<file path="src/rtl/dpsk_pkg.sv">
// Shared defaults and sine-table generation for the DPSK carrier NCO.
// Table math is integer fixed point so it folds at elaboration.
package dpsk_pkg;

    localparam int DEF_PHASE_W = 16;
    localparam int DEF_ADDR_W  = 5;
    localparam int DEF_DATA_W  = 8;
    localparam int DEF_SPS_W   = 8;

    localparam int     FX_BITS = 28;
    localparam longint FX_ONE  = longint'(1) << FX_BITS;
    localparam longint FX_PI   = 64'sd843314857;

    function automatic int midscale(input int data_w);
        return 1 << (data_w - 1);
    endfunction

    // mid + round((mid-1) * sin(2*pi*k/2^addr_w)), quarter-wave folded
    function automatic int sine_entry(
        input int k,
        input int addr_w,
        input int data_w
    );
        longint n;
        longint qtr;
        longint q;
        longint r;
        longint m;
        longint a;
        longint a2;
        longint term;
        longint sum;
        longint amp;
        longint mag;
        n    = longint'(1) << addr_w;
        qtr  = n >> 2;
        q    = longint'(k) / qtr;
        r    = longint'(k) % qtr;
        m    = ((q % 2) == 0) ? r : qtr - r;
        a    = (2 * FX_PI * m) / n;
        a2   = (a * a) >>> FX_BITS;
        term = a;
        sum  = a;
        for (int i = 1; i <= 10; i++) begin
            term = -((term * a2) >>> FX_BITS) / longint'((2 * i) * (2 * i + 1));
            sum  = sum + term;
        end
        amp = (longint'(1) << (data_w - 1)) - 1;
        mag = (amp * sum + (FX_ONE >>> 1)) >>> FX_BITS;
        if (q >= 2) begin
            return midscale(data_w) - int'(mag);
        end
        return midscale(data_w) + int'(mag);
    endfunction

endpackage

</file>
<file path="src/rtl/dpsk_sine_rom.sv">
// Full-cycle offset-binary sine table with registered, enabled read.
// Output resets to midscale and holds while the read enable is low.
module dpsk_sine_rom
    import dpsk_pkg::*;
#(
    parameter int ADDR_W = DEF_ADDR_W,
    parameter int DATA_W = DEF_DATA_W
) (
    input  logic              clk,
    input  logic              reset_n,
    input  logic              en_i,
    input  logic [ADDR_W-1:0] addr_i,
    output logic [DATA_W-1:0] data_o
);

    localparam int DEPTH = 1 << ADDR_W;
    localparam logic [DATA_W-1:0] MID = DATA_W'(midscale(DATA_W));

    logic [DATA_W-1:0] tbl [DEPTH];
    logic [DATA_W-1:0] data_q;

    for (genvar g = 0; g < DEPTH; g++) begin : g_tbl
        localparam logic [DATA_W-1:0] ENTRY =
            DATA_W'(sine_entry(g, ADDR_W, DATA_W));
        assign tbl[g] = ENTRY;
    end

    always_ff @(posedge clk or negedge reset_n) begin
        if (!reset_n) begin
            data_q <= MID;
        end else if (en_i) begin
            data_q <= tbl[addr_i];
        end
    end

    assign data_o = data_q;

endmodule

</file>
<file path="src/rtl/dpsk_carrier_nco.sv">
// DPSK carrier NCO: phase accumulator, symbol timing, one-bit symbol
// buffer and differential 180-degree phase flip into a sine table.
module dpsk_carrier_nco
    import dpsk_pkg::*;
#(
    parameter int PHASE_W = DEF_PHASE_W,
    parameter int ADDR_W  = DEF_ADDR_W,
    parameter int DATA_W  = DEF_DATA_W,
    parameter int SPS_W   = DEF_SPS_W
) (
    input  logic               clk,
    input  logic               reset_n,
    input  logic               enable,
    input  logic [PHASE_W-1:0] fcw,
    input  logic [SPS_W-1:0]   sps,
    input  logic               sym_valid,
    input  logic               sym_data,
    output logic               sym_ready,
    output logic [DATA_W-1:0]  dout,
    output logic               dout_valid,
    output logic               sym_start,
    output logic               underrun
);

    localparam logic [ADDR_W-1:0] HALF = ADDR_W'(1 << (ADDR_W - 1));

    logic [PHASE_W-1:0] acc_q;
    logic [PHASE_W-1:0] acc_d;
    logic [SPS_W-1:0]   cnt_q;
    logic [SPS_W-1:0]   cnt_d;
    logic [SPS_W-1:0]   len_q;
    logic [SPS_W-1:0]   len_d;
    logic [SPS_W-1:0]   len_eff;
    logic [SPS_W-1:0]   last_idx;
    logic               fresh_q;
    logic               flip_q;
    logic               flip_d;
    logic               full_q;
    logic               full_d;
    logic               bit_q;
    logic               bit_d;
    logic               valid_q;
    logic               start_q;
    logic               under_q;
    logic               bnd;
    logic               load;
    logic [ADDR_W-1:0]  addr;

    // fresh_q marks the first clock after reset, where sps is taken live
    always_comb begin
        len_eff  = fresh_q ? sps : len_q;
        last_idx = (len_eff == '0) ? '0 : len_eff - SPS_W'(1);
        bnd      = enable && (cnt_q == last_idx);
        load     = sym_valid && sym_ready;
        acc_d    = enable ? acc_q + fcw : acc_q;
        cnt_d    = cnt_q;
        if (enable) begin
            cnt_d = bnd ? '0 : cnt_q + SPS_W'(1);
        end
        len_d  = (fresh_q || bnd) ? sps : len_q;
        flip_d = flip_q;
        full_d = full_q;
        bit_d  = bit_q;
        if (bnd && full_q) begin
            flip_d = flip_q ^ bit_q;
            full_d = 1'b0;
        end
        if (load) begin
            bit_d  = sym_data;
            full_d = 1'b1;
        end
        addr = acc_q[PHASE_W-1 -: ADDR_W] + (flip_q ? HALF : '0);
    end

    always_ff @(posedge clk or negedge reset_n) begin
        if (!reset_n) begin
            acc_q   <= '0;
            cnt_q   <= '0;
            len_q   <= '0;
            fresh_q <= 1'b1;
            flip_q  <= 1'b0;
            full_q  <= 1'b0;
            bit_q   <= 1'b0;
            valid_q <= 1'b0;
            start_q <= 1'b0;
            under_q <= 1'b0;
        end else begin
            acc_q   <= acc_d;
            cnt_q   <= cnt_d;
            len_q   <= len_d;
            fresh_q <= 1'b0;
            flip_q  <= flip_d;
            full_q  <= full_d;
            bit_q   <= bit_d;
            valid_q <= enable;
            start_q <= enable && (cnt_q == '0);
            under_q <= bnd && !full_q;
        end
    end

    dpsk_sine_rom #(
        .ADDR_W (ADDR_W),
        .DATA_W (DATA_W)
    ) u_rom (
        .clk     (clk),
        .reset_n (reset_n),
        .en_i    (enable),
        .addr_i  (addr),
        .data_o  (dout)
    );

    assign sym_ready  = !fresh_q && !full_q;
    assign dout_valid = valid_q;
    assign sym_start  = start_q;
    assign underrun   = under_q;

endmodule

</file>
<file path="config.mk">
export PLATFORM = asap7
export DESIGN_NAME = dpsk_carrier_nco
export DESIGN_NICKNAME = d
export VERILOG_FILES = /design/src/rtl/dpsk_pkg.sv /design/src/rtl/dpsk_sine_rom.sv /design/src/rtl/dpsk_carrier_nco.sv
export SDC_FILE = /design/constraint.sdc
export NUM_CORES = 1
export LEC_CHECK = 0
export BUFFER_PORTS_ARGS = -buffer_cell BUFx2_ASAP7_75t_R
export CAP_MARGIN = 20
export CORE_UTILIZATION = 35
export CORNER = BC
export DETAILED_ROUTE_END_ITERATION = 10
export SYNTH_ARGS = -nofsm -noshare
export SYNTH_HDL_FRONTEND = slang
export SYNTH_SLANG_ARGS = --single-unit
</file>
<file path="constraint.sdc">
# times in ps, capacitances in fF
create_clock -name clk -period 923 [get_ports clk]
set_input_delay 184.6 -clock clk [delete_from_list [all_inputs] [get_ports clk]]
set_output_delay 184.6 -clock clk [all_outputs]
set_load 0.5 [all_outputs]
</file>
==> results of run 1 <==
[worst reg2reg max path, stage by stage (launching register included)]
cell         delay, ps
DFFASRHQNx1         80
INVx1               62
NOR2x1              31
OR4x2               44
OR4x1               50
AND3x1              22
OR4x1               24
OR5x1               31
AO21x2              40
NAND2x2             30
OA21x2              23
[report_power, final]
group / total (mW) / leakage (nW) / internal [mW] / switching, mW
combinational: 0.324 / 27.6 / 0.194 / 0.131
sequential: 0.168 / 5.59 / 0.119 / 0.0492
clock: 0.0528 / 0.810 / 0.0258 / 0.0270
[logic make-up after synthesis]
kind of cell,Yosys count,share of synthesized area [%]
and+or+nand+nor,138,22.9
DFF,47,32.4
AOI/OAI and AO/OA,101,21.2
adders and majority gates,12,2.99
buffers and inverters,74,7.55
other,2,0.159
xor gates and xnor gates,44,12.8
[layout make-up]
type | instances | area share, %
well taps | 92 | 4.34
clock buffers | 7 | 1.49
tie cells | 48 | 3.40
inverters | 53 | 3.75
flip-flops and latches | 47 | 28.8
clock inverters | 1 | 0.118
repair buffers | 40 | 4.72
multi-input cells | 295 | 53.3
[cells in the mapped netlist, types with 2 or more instances]
master / number
NOR3x1: 2
AND3x1: 18
XNOR2x2: 39
AO22x2: 5
OR2x2: 3
AOI21x1: 10
NOR2x1: 14
OAI21x1: 7
AO21x2: 2
AO222x2: 2
OR5x1: 2
XOR2x2: 5
BUFx6f: 4
NAND2x1: 35
OA31x2: 3
BUFx2: 16
AND2x2: 29
OA21x2: 21
MAJx2: 11
AO221x1: 3
AO22x1: 4
INVx1: 53
AO21x1: 27
OR4x1: 10
OR3x1: 17
OA211x2: 11
DFFASRHQNx1: 47
AND4x1: 5
[how the worst min path moves through the flow]
stage	from	endpoint	slack [ps]	cells after the start
after global routing	u_rom.data_o[3]	u_rom.data_o[3]	40	1
after detailed placement	u_rom.data_o[3]	u_rom.data_o[3]	38	1
after floorplan	u_rom.data_o[3]	u_rom.data_o[3]	37	1
final	u_rom.data_o[3]	u_rom.data_o[3]	39	1
after CTS	u_rom.data_o[3]	u_rom.data_o[3]	39	1
after global placement	u_rom.data_o[3]	u_rom.data_o[3]	38	1
[registers in the layout (all words and copies together), names as in the netlist]
signal and cells:
acc_q 16, cnt_q 8, len_q 8, u_rom.data_o 8, bit_q 1, dout_valid 1, flip_q 1, fresh_q 1
full_q 1, sym_start 1, underrun 1
[stage by stage]
step | total power [mW] | worst slack [ps] | util (%) | instances
after floorplan | 0.464 | 482 | - | 464
after global placement | 0.492 | 427 | 39.2 | 575
after detailed placement | 0.495 | 423 | 39.2 | 575
after CTS | 0.548 | 471 | 39.9 | 583
after global routing | 0.567 | 457 | 39.9 | 583
final | 0.545 | 468 | 39.9 | 583
[layer usage]
metal	track usage [%]	vias up	routed length, um
M4	2.03	26	61
M1	-	1506	-
M5	1.82	0	32
M7	0	-	0
M3	12.1	136	503
M2	13.2	2093	409
M6	0	0	0
==> flow_metrics.tcl, run 1 <==
set metrics [dict create \
    status "complete, no violations" \
    crit_fanout 20 \
    worstSetupPathDepth 11 \
    finalCriticalPeriod_ps 455 \
    layout_commonest_cell "INVx1" \
    fill_cells 787 \
    yosysWarnings 1 \
    path_class "primary input to flop" \
    area_used_by_multi_input_combinational_logic_um2 33.0 \
    grt_pass1_wl_um 1660 \
    worst_slew_pin_slew_ps 163 \
    min_path_type "flop to flop" \
    worstSkewPairLatency_ps 45 \
    average_wire_length_per_cell_after_detail_routing_um 1.73 \
    yosys_register_bits 47 \
    timing.fmax_ghz 2.20 \
    number_of_h_tree_levels 2 \
    num_rows 46 \
    required_arrival_time_at_the_worst_endpoint_ps 954 \
    cts_buf_count 5 \
    synthArstFlopShare_pct 100 \
    insertedDiodeCount 0 \
    placedInstanceArea_um2 60.8 \
    detailed_place_hpwl_um 731 \
    effective_utilization_at_floorplan_pct 35.5 \
    power_density_relative_to_cell_area_nw_per_um2 8820 \
    coreArea_um2 155 \
    syn-mean-instance-area_um2 0.132 \
    regToRegStartpoint "fresh_q" \
    grt-ovfl-total 0 \
    final_count_of_pins_violating_max_slew 0 \
    setup_total_negative_slack_ps 0 \
    drt_iter0_drc 82 \
    critical_path.top_delay_family "simple AND/OR/NAND/NOR gates" \
    ports 41 \
    gp_congestion 0.525 \
    die_h_um 14.5 \
    final_nets 520 \
    cts_repair_resize_count 0 \
    hold_viol_final 0 \
    worst_setup_end_kind "flop" \
    critical_r2r_capture "len_q[3]" \
    cts_tree "done" \
    post_synth_instance_area_um2 55.0 \
    post_cts.repair.setup_buffers 0 \
    crit_path_end "len_q[3]" \
    fin_skew_ps 3.21 \
    drive_gt1_share_pct 37.3 \
    syn_inst 418 \
    holdBufCountCts 0 \
    vias 3761 \
    rrSetupSlack_ps 473 \
    die_w_um 14.5 \
    vdd.ir_drop.worst_v 0.00185 \
    area_of_the_die_um2 211 \
    rsz_0062_raised_after_global_routing "no" \
    path_common_cell "OR4x1" \
    synth_flop_cell "DFFASRHQNx1" \
    finalWirelength_um 1010 \
    most_frequent_cells_in_the_layout "53 x INVx1, 47 x DFFASRHQNx1, 47 x TIEHIx1" \
    critPathBufInv 1 \
    total_track_usage_pct 6.00 \
    cpPeakStageDelay_ps 50 \
    synth.top_cells.by_area "DFFASRHQNx1 32%, XNOR2x2 11%, NAND2x1 5.6%, AND2x2 4.6%, AO21x1 4.3%" \
    timing.critical_path.from_type "primary input" \
    relSlewSlack_pct 49.0 \
    fin_hold_ws_ps 38.6 \
    synth_top_area_cell "DFFASRHQNx1" \
    drt_pre_antenna_iters 4 \
    drc_violation_count_after_routing 0 \
    finalInstanceArea_um2 61.8 \
    cts.sink_count 47 \
    clk_pin_slew_ps 22 \
    synth_sequential_area_ratio_pct 32.4 \
    port_buffers 40 \
    master_of_the_slowest_instance_on_the_critical_path "OR4x1" \
    via_count_of_the_first_global_routing_pass 3633 \
    crit_path_cell_trace "BUFx2 -> NOR2x1 -> AOI21x1 -> OR4x2 -> OR4x1 -> AND3x1 -> OR4x1 -> OR5x1 -> AO21x2 -> NAND2x2 -> OA21x2" \
    regArea_um2 17.8 \
    ys_types 41 \
    finalSetupViolations 0 \
    max-clock-path-buffers 2 \
    max-cap-violations 0 \
    synthToLayoutAreaGrowth_pct 12.3 \
    p_leak_nw 34.0 \
    vias_per_cell 6.45 \
    layout_worst_path_cycle_share_pct 49.3 \
    antenna_left 0 \
    worst_setup_sp "sps[0]" \
    worst-r2r-cell-count 10 \
    yosysTopAreaCellShare_pct 32.4 \
    root_buffer "BUFx4" \
    grt_max_degree 48 \
    critPathArrivalTime_ps 486 \
]
Note: power is estimated with default switching activity, not from simulation.
==> run 2, diff against run 1 <==
==> constraint.sdc (replaced) <==
# times in ps, capacitances in fF
create_clock -name clk -period 425 [get_ports clk]
set_input_delay 85 -clock clk [delete_from_list [all_inputs] [get_ports clk]]
set_output_delay 85 -clock clk [all_outputs]
set_load 0.5 [all_outputs]
==> flow_metrics.tcl, run 2 (synthesis gave the netlist of run 1 again) <==
set metrics [dict create \
    layout_worst_path_cycle_share_pct 85.1 \
    finalSetupViolations 0 \
    insertedDiodeCount 0 \
    path_class "flop to flop" \
    hold_viol_final 0 \
    max-clock-path-buffers 2 \
    antenna_left 0 \
    finalWirelength_um 985 \
    coreArea_um2 155 \
    cts_buf_count 5 \
    largest_reg_flops 16 \
    globalRoutem4Util_pct 1.73 \
    final_count_of_pins_violating_max_slew 0 \
    clk_pin_slew_ps 20 \
    m2_layer_usage_reported_by_global_route_pct 12.6 \
    wire_length_on_m2_um 386 \
    relSlewSlack_pct 49.2 \
    most_frequent_cells_in_the_layout "53 x INVx1, 47 x DFFASRHQNx1, 47 x TIEHIx1" \
    layout_commonest_cell "INVx1" \
    cts.sink_count 47 \
    routed_wl_m4_um 65 \
    final_nets 525 \
    min_path_type "flop to flop" \
    timing.fmax_ghz 2.76 \
    global_route.peak_usage_layer "M2" \
    worst_setup_end_kind "flop" \
    finalInstanceArea_um2 61.9 \
    p_leak_nw 34.1 \
    root_buffer "BUFx4" \
    synthToLayoutAreaGrowth_pct 12.5 \
    status "complete, no violations" \
    crit_fanout 20 \
    rsz_0062_raised_after_global_routing "no" \
    area_of_the_die_um2 211 \
    number_of_h_tree_levels 2 \
    port_buffers 40 \
    required_arrival_time_at_the_worst_endpoint_ps 458 \
    placedInstanceArea_um2 61.2 \
    setup_total_negative_slack_ps 0 \
    detailed_place_hpwl_um 728 \
    num_rows 46 \
    grt_pass1_wl_um 1600 \
    average_wire_length_per_cell_after_detail_routing_um 1.68 \
    grt-ovfl-total 0 \
    holdBufCountCts 0 \
    max-cap-violations 0 \
    effective_utilization_at_floorplan_pct 35.5 \
    drc_violation_count_after_routing 0 \
    drive_gt1_share_pct 37.8 \
    ports 41 \
    die_w_um 14.5 \
    worst_slew_pin_slew_ps 163 \
    fin_skew_ps 2.53 \
    vias 3814 \
    total_track_usage_pct 5.75 \
    power_density_relative_to_cell_area_nw_per_um2 18700 \
    cts_tree "done" \
    drt_iter0_drc 58 \
    vdd.ir_drop.worst_v 0.00365 \
    critPathArrivalTime_ps 394 \
    cts_repair_resize_count 0 \
    post_cts.repair.setup_buffers 0 \
    vias_per_cell 6.50 \
    grt_max_degree 48 \
    die_h_um 14.5 \
    gp_congestion 0.535 \
    use_m3_pct 11.6 \
    fin_total_pwr_mw 1.16 \
    wl_m3_um 501 \
    timing.critical_path.from_type "flop" \
    largest_register "acc_q" \
    via_count_of_the_first_global_routing_pass 3523 \
    drt_pre_antenna_iters 4 \
    finalCriticalPeriod_ps 362 \
    worstSkewPairLatency_ps 44 \
]
-- run 2: metrics by stage --
| step | utilization (%) | worst slack [ps] | hold slack (ps) | instances |
|---|---|---|---|---|
| 2_1_floorplan | - | 83.6 | 36.9 | 464 |
| 5_1_grt | 39.9 | 47.8 | 40.7 | 587 |
| 4_1_cts | 39.9 | 61.8 | 39.5 | 587 |
| 3_3_place_gp | 39.5 | 52.4 | 38.1 | 580 |
| 3_5_place_dp | 39.5 | 50.2 | 39.4 | 580 |
| 6_report | 39.9 | 63.3 | 38.9 | 587 |
-- run 2: final cells by class --
type                       count  area (um^2)
tie                           48         2.10
multi-input combinational    295         33.0
inverter                      53         2.32
tap                           92         2.68
timing repair buffer          45         3.35
fill                         779         93.0
sequential                    47         17.8
clock buffer                   6        0.583
clock inverter                 1       0.0729
-- run 2: layer usage --
metal  share of wire, %  up-vias
M2                   39     2113
M3                   51      159
M7                    0        -
M4                  6.6       27
M6                    0        0
M5                  3.2        0
M1                    -     1515
-- run 2: final timing paths --
path                       slack (ps)  cells after the start              end       startpoint
min                                39                      1  u_rom.data_o[3]  u_rom.data_o[3]
min in group asynchronous          70                      1  u_rom.data_o[5]          reset_n
max reg2reg                        63                     11           flip_q          fresh_q
min reg2reg                        39                      1  u_rom.data_o[3]  u_rom.data_o[3]
max                                63                     11           flip_q          fresh_q
max in group asynchronous         293                      1          fresh_q          reset_n
-- run 2: critical path, stage by stage, from the launching register on --
cell and delay [ps]:
DFFASRHQNx1 45, INVx1 37, NOR2x1 28, OR4x2 43
OR4x1 33, BUFx3 21, OAI21x1 7, AOI221x1 12
OR5x1 28, AO21x2 38, OR3x1 27, XOR2x2 24
-- run 2: where the power goes --
part / internal, mW / switching, mW / total (mW)
Combinational: 0.422 / 0.295 / 0.717
Sequential: 0.258 / 0.0965 / 0.355
Clock: 0.0327 / 0.0546 / 0.0873
==> run 3, diff against run 2 <==
--- a/config.mk
+++ b/config.mk
@@ -5,7 +5,8 @@
 export SDC_FILE = /design/constraint.sdc
 export NUM_CORES = 1
 export LEC_CHECK = 0
-export BUFFER_PORTS_ARGS = -buffer_cell BUFx2_ASAP7_75t_R
+export ABC_AREA = 0
+export BUFFER_PORTS_ARGS = -buffer_cell BUFx4_ASAP7_75t_R
 export CAP_MARGIN = 20
 export CORE_UTILIZATION = 35
 export CORNER = BC
==> constraint.sdc (replaced) <==
# times in ps, capacitances in fF
create_clock -name clk -period 425 [get_ports clk]
set_input_delay 63.75 -clock clk [delete_from_list [all_inputs] [get_ports clk]]
set_output_delay 63.75 -clock clk [all_outputs]
set_load 0.5 [all_outputs]
==> flow_metrics.tcl, run 3 (synthesis gave the netlist of run 1 again) <==
set metrics [dict create \
    master_of_the_slowest_instance_on_the_critical_path "DFFASRHQNx1" \
    fin_skew_ps 2.96 \
    clk_pin_slew_ps 21 \
    largest_reg_flops 16 \
    hold_viol_final 0 \
    vias 3856 \
    die_h_um 14.5 \
    path_class "flop to flop" \
    cts_tree "done" \
    worstSkewPairLatency_ps 45 \
    die_w_um 14.5 \
    max-cap-violations 0 \
    gp_congestion 0.530 \
    drt_pre_antenna_iters 3 \
    holdBufCountCts 0 \
    final_count_of_pins_violating_max_slew 0 \
    cpPeakStageDelay_ps 64 \
    critical_path.top_delay_family "simple AND/OR/NAND/NOR gates" \
    timing.fmax_ghz 2.61 \
    path_common_cell "OR4x1" \
    crit_fanout 20 \
    detailed_place_hpwl_um 733 \
    rrSetupSlack_ps 42 \
    ports 41 \
    max-clock-path-buffers 2 \
    most_frequent_cells_in_the_layout "53 x INVx1, 47 x DFFASRHQNx1, 47 x TIEHIx1" \
    power_density_relative_to_cell_area_nw_per_um2 18800 \
    setup_total_negative_slack_ps 0 \
    critPathArrivalTime_ps 415 \
    finalSetupViolations 0 \
    p_leak_nw 35.5 \
    port_buffers 40 \
    grt_pass1_wl_um 1650 \
    drc_violation_count_after_routing 0 \
    worst_slack_ps 41.5 \
    vdd.ir_drop.worst_v 0.00327 \
    fin_hold_ws_ps 32.2 \
    finalWirelength_um 989 \
    rsz_0062_raised_after_global_routing "no" \
    insertedDiodeCount 0 \
    dpl_worst_slack_ps 45.0 \
    layout_commonest_cell "INVx1" \
    vias_per_cell 6.57 \
    worst-r2r-cell-count 11 \
    timing.critical_path.from_type "flop" \
    synthToLayoutAreaGrowth_pct 14.8 \
    min_path_type "primary input to asynchronous set/reset pin" \
    num_rows 46 \
    coreArea_um2 155 \
    average_wire_length_per_cell_after_detail_routing_um 1.68 \
    antenna_left 0 \
    effective_utilization_at_floorplan_pct 35.5 \
    via_count_of_the_first_global_routing_pass 3573 \
    regToRegStartpoint "fresh_q" \
    total_track_usage_pct 5.89 \
    crit_path_cell_trace "BUFx3 -> NAND2x1 -> OA21x2 -> OR4x2 -> OR4x1 -> AND3x1 -> OR4x1 -> OR5x1 -> AO21x2 -> NAND2x2 -> AO22x2" \
    post_cts.repair.setup_buffers 0 \
    relSlewSlack_pct 67.9 \
    status "complete, no violations" \
    largest_register "acc_q" \
    critPathBufInv 1 \
    worst_slew_pin_slew_ps 103 \
    critical_r2r_capture "len_q[7]" \
    grt-ovfl-total 0 \
    cts_repair_resize_count 0 \
    root_buffer "BUFx4" \
    number_of_h_tree_levels 2 \
    cts_buf_count 5 \
    required_arrival_time_at_the_worst_endpoint_ps 457 \
    area_of_the_die_um2 211 \
    final_nets 524 \
    finalCriticalPeriod_ps 383 \
    layout_worst_path_cycle_share_pct 90.2 \
    grt_max_degree 48 \
    drt_iter0_drc 55 \
    drive_gt1_share_pct 37.8 \
    cts.sink_count 47 \
    worst_setup_end_kind "flop" \
]
-- run 3: cell type report --
type | count | area (um^2)
fillers | 774 | 91.8
multi-input cells | 295 | 33.0
flip-flops and latches | 47 | 17.8
repair buffers | 44 | 4.43
well taps | 92 | 2.68
inverters | 53 | 2.32
tie cells | 48 | 2.10
clock buffers | 6 | 0.685
clock inverters | 2 | 0.175
-- run 3: how the worst max path moves through the flow --
stage,start,to,slack [ps],cells past startpoint
2_1_floorplan,fresh_q,len_q[3],98,12
3_3_place_gp,sps[0],flip_q,47,11
3_5_place_dp,sps[0],flip_q,45,11
4_1_cts,fresh_q,flip_q,42,11
5_1_grt,fresh_q,flip_q,32,11
6_report,fresh_q,len_q[7],42,11
-- run 3: stage by stage --
step	utilization [%]	power, mW	area, um^2	cells
floorplan	-	1.01	57.0	464
global placement	40.2	1.08	62.3	579
detailed placement	40.2	1.09	62.3	579
CTS	40.8	1.19	63.2	587
global route	40.8	1.23	63.2	587
finish	40.8	1.19	63.2	587
-- run 3: metal layers --
metal / vias up / global-route usage (%) / wire, um
M1: 1514 / - / -
M7: - / 0 / 0
M3: 145 / 11.7 / 489
M2: 2174 / 13.4 / 409
M5: 0 / 1.37 / 22
M6: 0 / 0 / 0
M4: 23 / 2.14 / 67
-- run 3: power by group --
part | internal, mW | switching (mW)
Combinational | 0.436 | 0.294
Clock | 0.0422 | 0.0599
Sequential | 0.258 | 0.0967
Total | 0.736 | 0.451
-- run 3: worst register-to-register path, delay by kind of cell (launching register included) --
family | cells | stage delay, ps
AND/OR/NAND/NOR | 7 | 206
AO/OA/AOI/OAI | 3 | 75
flip-flops | 1 | 64
buffers and inverters | 1 | 26
